<file path="config.mk">
export PLATFORM = ihp-sg13g2
export DESIGN_NAME = pipelined_cla_adder
export DESIGN_NICKNAME = d
export VERILOG_FILES = /design/src/rtl/adder_pkg.sv /design/src/rtl/cla_slice.sv /design/src/rtl/pipelined_cla_adder.sv
export SDC_FILE = /design/constraint.sdc
export NUM_CORES = 1
export LEC_CHECK = 0
export BUFFER_PORTS_ARGS = -buffer_cell sg13g2_buf_2
export CAP_MARGIN = 20
export CORE_ASPECT_RATIO = 0.5
export CORE_MARGIN = 18
export CORE_UTILIZATION = 50
export DETAILED_ROUTE_END_ITERATION = 7
export HOLD_SLACK_MARGIN = 0.15
export PLACE_DENSITY_LB_ADDON = 0.1
export SLEW_MARGIN = 20
export SYNTH_ARGS = -nofsm -noshare
export SYNTH_HDL_FRONTEND = slang
export SYNTH_SLANG_ARGS = --single-unit
export TNS_END_PERCENT = 100
</file>
<file path="constraint.sdc">
create_clock -name clk_i -period 3 [get_ports clk_i]
set_clock_uncertainty 0.1 [all_clocks]
set_input_delay 0 -clock clk_i [delete_from_list [all_inputs] [get_ports clk_i]]
set_output_delay 0 -clock clk_i [all_outputs]
set_load 0.02 [all_outputs]
</file>
<file path="src/rtl/adder_pkg.sv">
// rtl/adder_pkg.sv - shared constants, op-mode type and slice sizing for the pipelined CLA adder
package adder_pkg;

    localparam int GROUP_W = 4;

    typedef enum logic {
        OP_ADD = 1'b0,
        OP_SUB = 1'b1
    } op_mode_e;

    function automatic int slice_width(input int width, input int stages);
        return width / stages;
    endfunction

endpackage

</file>
<file path="src/rtl/cla_slice.sv">
// rtl/cla_slice.sv - combinational SLICE-bit adder built from 4-bit lookahead groups
module cla_slice
    import adder_pkg::*;
#(
    parameter int SLICE = 16
) (
    input  logic [SLICE-1:0] a_i,
    input  logic [SLICE-1:0] b_i,
    input  logic             cin_i,
    output logic [SLICE-1:0] sum_o,
    output logic             cout_o,
    output logic             msb_p_o,
    output logic             msb_g_o
);

    localparam int NG = SLICE / GROUP_W;

    logic [SLICE-1:0] g, p, c;
    logic [NG-1:0]    grp_g, grp_p;
    logic [NG:0]      grp_c;
    logic             grp_run, cla_run, bit_run;

    assign g = a_i & b_i;
    assign p = a_i ^ b_i;

    always_comb begin
        grp_g   = '0;
        grp_p   = '0;
        grp_run = 1'b1;
        for (int j = 0; j < NG; j++) begin
            grp_run = 1'b1;
            for (int i = GROUP_W - 1; i >= 0; i--) begin
                grp_g[j] = grp_g[j] | (g[j*GROUP_W+i] & grp_run);
                grp_run  = grp_run & p[j*GROUP_W+i];
            end
            grp_p[j] = grp_run;
        end
    end

    // Every group carry is a flat sum of products over the lower groups and cin.
    always_comb begin
        grp_c   = '0;
        cla_run = 1'b1;
        for (int j = 0; j <= NG; j++) begin
            cla_run = 1'b1;
            for (int i = j - 1; i >= 0; i--) begin
                grp_c[j] = grp_c[j] | (grp_g[i] & cla_run);
                cla_run  = cla_run & grp_p[i];
            end
            grp_c[j] = grp_c[j] | (cla_run & cin_i);
        end
    end

    always_comb begin
        c       = '0;
        bit_run = 1'b1;
        for (int j = 0; j < NG; j++) begin
            for (int i = 0; i < GROUP_W; i++) begin
                bit_run = 1'b1;
                for (int k = i - 1; k >= 0; k--) begin
                    c[j*GROUP_W+i] = c[j*GROUP_W+i] | (g[j*GROUP_W+k] & bit_run);
                    bit_run        = bit_run & p[j*GROUP_W+k];
                end
                c[j*GROUP_W+i] = c[j*GROUP_W+i] | (bit_run & grp_c[j]);
            end
        end
    end

    assign sum_o   = p ^ c;
    assign cout_o  = grp_c[NG];
    assign msb_p_o = p[SLICE-1];
    assign msb_g_o = g[SLICE-1];

endmodule

</file>
<file path="src/rtl/pipelined_cla_adder.sv">
// rtl/pipelined_cla_adder.sv - STAGES-deep pipelined CLA adder/subtractor with global-stall handshake
module pipelined_cla_adder
    import adder_pkg::*;
#(
    parameter int WIDTH  = 64,
    parameter int STAGES = 4
) (
    input  logic             clk_i,
    input  logic             rst_i,
    input  logic             valid_i,
    output logic             ready_o,
    input  logic [WIDTH-1:0] num1_i,
    input  logic [WIDTH-1:0] num2_i,
    input  logic             carry_i,
    input  logic             sub_i,
    output logic             valid_o,
    input  logic             ready_i,
    output logic [WIDTH-1:0] sum_o,
    output logic             carry_o,
    output logic             overflow_o
);

    localparam int SLICE = slice_width(WIDTH, STAGES);

    logic advance;

    assign advance = ~valid_o | ready_i;
    assign ready_o = advance;

    for (genvar k = 0; k < STAGES; k++) begin : g_stage
        localparam int LO  = k * SLICE;
        localparam int REM = WIDTH - LO;

        logic [REM-1:0]      rem_a, rem_b;
        logic [LO+SLICE-1:0] sum_d, sum_q;
        logic [SLICE-1:0]    s_sum, b_eff;
        op_mode_e            op_s;
        logic                cin_s, vld_s, cout_s, msb_p, msb_g;
        logic                vld_q, c_q;

        if (k == 0) begin : g_head
            assign rem_a = num1_i;
            assign rem_b = num2_i;
            assign op_s  = op_mode_e'(sub_i);
            assign cin_s = (op_s == OP_SUB) ? 1'b1 : carry_i;
            assign vld_s = valid_i;
            assign sum_d = s_sum;
        end else begin : g_tail
            assign rem_a = g_stage[k-1].g_fwd.a_q;
            assign rem_b = g_stage[k-1].g_fwd.b_q;
            assign op_s  = g_stage[k-1].g_fwd.op_q;
            assign cin_s = g_stage[k-1].c_q;
            assign vld_s = g_stage[k-1].vld_q;
            assign sum_d = {s_sum, g_stage[k-1].sum_q};
        end

        assign b_eff = (op_s == OP_SUB) ? ~rem_b[SLICE-1:0] : rem_b[SLICE-1:0];

        cla_slice #(
            .SLICE(SLICE)
        ) u_slice (
            .a_i    (rem_a[SLICE-1:0]),
            .b_i    (b_eff),
            .cin_i  (cin_s),
            .sum_o  (s_sum),
            .cout_o (cout_s),
            .msb_p_o(msb_p),
            .msb_g_o(msb_g)
        );

        always_ff @(posedge clk_i) begin
            if (rst_i) begin
                vld_q <= 1'b0;
                c_q   <= 1'b0;
                sum_q <= '0;
            end else if (advance) begin
                vld_q <= vld_s;
                c_q   <= cout_s;
                sum_q <= sum_d;
            end
        end

        if (k < STAGES - 1) begin : g_fwd
            // Only the operand bits not yet consumed travel on to later stages.
            logic [REM-SLICE-1:0] a_q, b_q;
            op_mode_e             op_q;
            logic                 unused_msb;

            assign unused_msb = msb_p ^ msb_g;

            always_ff @(posedge clk_i) begin
                if (rst_i) begin
                    a_q  <= '0;
                    b_q  <= '0;
                    op_q <= OP_ADD;
                end else if (advance) begin
                    a_q  <= rem_a[REM-1:SLICE];
                    b_q  <= rem_b[REM-1:SLICE];
                    op_q <= op_s;
                end
            end
        end else begin : g_last
            logic ovf_q;

            // With the MSB propagate clear, A and B' agree there and the generate bit equals A's MSB.
            always_ff @(posedge clk_i) begin
                if (rst_i) begin
                    ovf_q <= 1'b0;
                end else if (advance) begin
                    ovf_q <= ~msb_p & (s_sum[SLICE-1] ^ msb_g);
                end
            end
        end
    end

    assign valid_o    = g_stage[STAGES-1].vld_q;
    assign sum_o      = g_stage[STAGES-1].sum_q;
    assign carry_o    = g_stage[STAGES-1].c_q;
    assign overflow_o = g_stage[STAGES-1].g_last.ovf_q;

endmodule
</file>
==> impl_summary.log <==
[metrics] slew at the pin closest to its max-slew limit: 0.5260 ns
[metrics] area of combinational cells with multiple inputs: 0.01700 mm²
[metrics] critical path start-end classification: input port to register
[metrics] Clock Sinks: 364
[metrics] combinational fraction of design power: 9.5%
[metrics] total number of H-tree levels: 3
[metrics] chip height: 229.7 µm
[metrics] Fin. Hold Viols: 0
[metrics] non-filler instance count after layout: 3369
[metrics] Place WS: 0.06748 ns
[metrics] worst min-delay path category: register to register
[metrics] Layout Nets: 3502
[metrics] TritonCTS clock tree: built
[metrics] count of unique library cells instantiated by Yosys: 38
[metrics] die area: 0.09725 mm²
[metrics] clock network power share: 33.8%
[metrics] post-synthesis to final-layout area growth: 26.44%
[metrics] Clock Root Buffer: buf_16
[metrics] sequential fraction of the synthesis area: 47.53%
[metrics] Clock Path Buffers: 3
[metrics] share of the synthesized netlist area taken by xor and xnor gates: 6.655%
[metrics] Switch Pwr: 2.175 mW
[metrics] depth of the most critical reg-to-reg path: 13
[metrics] core region area: 0.07458 mm²
[metrics] Metal2 Use GR: 23.77%
[metrics] Metal3 layer usage reported by global route: 15.10%
[metrics] required time of the critical path: 3.06 ns
[metrics] pins over their fanout limit: 0
[metrics] highest fanout seen on the critical path: 5
[metrics] share of the cycle needed by the critical path after routing: 97.22%
[metrics] GRT busiest layer: Metal2
[metrics] number of rows in the core area: 51
[metrics] DRC viols: 0
[metrics] total power: 12.48 mW
[metrics] cell area after synthesis: 0.03752 mm²
[metrics] initial core utilization: 50.30%
[metrics] critical hold path startpoint: g_stage[0].g_fwd.a_q[34]
[metrics] area fraction in and, or, nand and nor cells after synthesis: 23.39%
[metrics] # placed instances: 3082
[metrics] Sw Share: 17.43%
[metrics] number of diodes added for antenna fixing: 0
[metrics] library cell occupying the most area in the post-synthesis netlist: dfrbpq_1
[metrics] Pleak: 1980 nW
[metrics] normalized max-slew margin: 79.02%
[metrics] via count: 18069
[metrics] initial antenna violation count: 0
[metrics] number of filler cells placed in the layout: 3858
[metrics] final core utilization: 63.61%
[metrics] WP data arrival: 2.97 ns
[metrics] Worst setup SP type: input port
[metrics] ranking of synthesized cells by area: dfrbpq_1, nand2_1, a21oi_1, xnor2_1, buf_1
[metrics] total gr overflow: 0
[metrics] total routed wirelength: 71.43 mm
[metrics] Synth Instances: 2573
[metrics] internal power summed over all cells: 10.30 mW
[metrics] clock latency on the worst-skew pair: 0.28 ns
[metrics] first-pass GRT wire length: 115.0 mm
[metrics] maximum achievable frequency: 342.9 MHz
[metrics] average vias per placed instance: 5.363
[metrics] combined global-route utilization of all metal layers: 9.492%
[metrics] Setup crit end kind: register
[metrics] sequential cell fraction of total power: 56.7%
[metrics] number of nets with antenna violations after routing: 0
[metrics] max capacitance violation total: 0
[metrics] count of cells along the worst hold path: 2
[metrics] Yosys reg bits: 364
[metrics] Reg clk slew, reported paths: 0.02 ns
[metrics] portion of netlist area occupied by mux cells: 0.5804%
[metrics] main combinational cell family by area after synthesis: simple AND/OR/NAND/NOR gates
[metrics] setup violation total in the final timing report: 0
[metrics] Reg area: 0.01783 mm²
[metrics] PwrDens: 263.0 mW/mm²
[metrics] post-cts gate resize count: 0
[metrics] Metal4 global-route usage: 0.01759%
[metrics] maximum number of pins on one net before global-route repair: 9
[metrics] Final Critical Period: 2.917 ns
[metrics] outcome: finished, final reports clean
[metrics] hpwl dp: 52.53 mm
[metrics] Mean Syn Cell Area: 14.58 µm²
[metrics] routed length per instance: 21.20 µm
[metrics] First-pass DRT Iterations: 5
[metrics] last weighted congestion value of the routability-driven placer: 0.4884
[metrics] end of the worst hold path: g_stage[0].g_fwd.a_q[34]
[metrics] Die X: 423.4 µm
[metrics] number of warnings printed during yosys synthesis: 1
[metrics] Max rail drop VDD: 0.02303 V
[metrics] fraction of final layout cells sized beyond drive strength 1: 8.400%
[metrics] starting DRC count in detailed routing: 854
[metrics] capture instance of the worst register-to-register path: overflow_o
[metrics] Pins Over Slew Limit: 0
[metrics] Inserted Clock Buffers: 55
[metrics] least setup slack across all paths after layout: 0.08337 ns
[metrics] number of well taps: 0
[metrics] I/O pin count: 202
[metrics] Synth top area share: 47.53%
[metrics] share of the synthesized area in compound gates (AO/OA/AOI/OAI): 14.70%
[metrics] register-to-register path setup slack: 0.15 ns
[metrics] Critical R2R Launch: g_stage[2].g_fwd.op_q
[metrics] vias in the first global route: 18808
[metrics] Port Buffer Count: 201
-- cells in the mapped netlist --
cell / number
a21oi_2: 6
buf_4: 20
a221oi_1: 18
buf_1: 219
or2_1: 15
tiehi: 1
nand3_1: 39
nand2b_2: 3
xnor2_1: 111
and2_1: 33
nor3_1: 64
nor2_1: 172
a21o_2: 1
dfrbpq_1: 364
mux2_1: 12
a21o_1: 20
buf_2: 20
nor2b_1: 26
nand2_2: 2
nor2_2: 2
nand2_1: 692
inv_2: 1
a22oi_1: 40
buf_16: 1
nand4_1: 5
o21ai_1: 102
nand3b_1: 2
buf_8: 12
or4_1: 1
nor3_2: 3
or3_1: 7
nor4_2: 3
nor4_1: 7
xor2_1: 61
inv_1: 51
a21oi_1: 390
nand2b_1: 44
and3_1: 3
-- power by group through the flow --
stage | registers, mW | logic (mW) | clock network [mW]
after CTS | 7.08 | 1.17 | 4.29
final | 7.07 | 1.19 | 4.22
after floorplan | 7.07 | 0.736 | 0
after global placement | 7.12 | 0.924 | 0
after detailed placement | 7.13 | 0.937 | 0
after global routing | 7.10 | 1.33 | 4.46
-- how the worst max path moves through the flow --
stage	startpoint	end	slack [ns]
floorplan	g_stage[0].g_fwd.b_q[1]	g_stage[1].sum_q[31]	0.68
global placement	g_stage[2].g_fwd.op_q	overflow_o	0.26
detailed placement	g_stage[2].g_fwd.op_q	overflow_o	0.07
CTS	carry_i	g_stage[0].sum_q[15]	0.05
global route	carry_i	g_stage[0].sum_q[15]	-0.01
finish	carry_i	g_stage[0].sum_q[15]	0.08
-- metrics by stage --
| step | area [µm²] | TNS, ns | hold WS [ns] |
|---|---|---|---|
| floorplan | 40150 | 0 | 0.01040 |
| global placement | 41170 | 0 | 0.07519 |
| detailed placement | 41170 | 0 | 0.07874 |
| CTS | 47370 | 0 | 0.1502 |
| global route | 47440 | -0.01428 | 0.1536 |
| finish | 47440 | 0 | 0.1887 |
-- registers in the layout, summed over array words and instances, names as in the netlist --
register / count
g_stage.g_fwd.b_q: 96
g_stage.c_q: 3
valid_o: 1
g_stage.g_fwd.a_q: 96
carry_o: 1
g_stage.sum_q: 96
overflow_o: 1
sum_o: 64
g_stage.g_fwd.op_q: 3
g_stage.vld_q: 3
-- layer usage --
| metal | wire length, µm | vias to the layer above |
|---|---|---|
| Metal5 | 8 | - |
| Metal1 | - | 9887 |
| Metal2 | 39640 | 7999 |
| Metal4 | 1011 | 4 |
| Metal3 | 30770 | 179 |
-- what timing repair did --
action | 4_1_cts | 5_1_grt
endpoints found under the hold margin | 167 | 1
setup endpoints to repair | 0 | 5
hold buffers | 221 | 1
setup buffers | 0 | 7
-- placed cells by master (no fill, tap or decap), types with 33 or more instances in the layout --
| cell | n |
|---|---|
| o21ai_1 | 102 |
| buf_1 | 221 |
| a22oi_1 | 40 |
| nor2_1 | 172 |
| nand2_1 | 692 |
| xor2_1 | 61 |
| buf_2 | 204 |
| nand2b_1 | 44 |
| dfrbpq_1 | 364 |
| and2_1 | 33 |
| a21oi_1 | 390 |
| xnor2_1 | 111 |
| dlygate4sd3_1 | 222 |
| inv_1 | 51 |
| buf_16 | 57 |
| tiehi | 364 |
| nand3_1 | 39 |
| nor3_1 | 64 |
-- layout make-up --
cell class	count	share of cell area, %
tie	364	5.569
clock buffer	57	5.450
inverter	52	0.6005
clock inverter	1	0.02295
multi-input combinational	1884	35.84
timing repair buffer	647	14.92
sequential	364	37.59
-- critical path, stage by stage --
cell	delay, ns
dlygate4sd3_1	0.35
buf_2	0.10
a21oi_1	0.07
o21ai_1	0.10
nand3_1	0.18
a22oi_1	0.15
or3_1	0.15
a221oi_1	0.08
buf_2	0.12
a21o_1	0.14
a21oi_1	0.12
nand2_1	0.15
a21o_1	0.16
a21oi_1	0.14
mux2_1	0.19
dlygate4sd3_1	0.38
nand2_1	0.04
dlygate4sd3_1	0.36
-- kinds of logic after synthesis --
kind of cell,after synthesis
flip-flops,364
multiplexers,12
other,1
buffers and inverters,324
XOR/XNOR,172
AO/OA/AOI/OAI,577
AND/OR/NAND/NOR,1123
No activity file was read; power rests on OpenSTA's default activity.
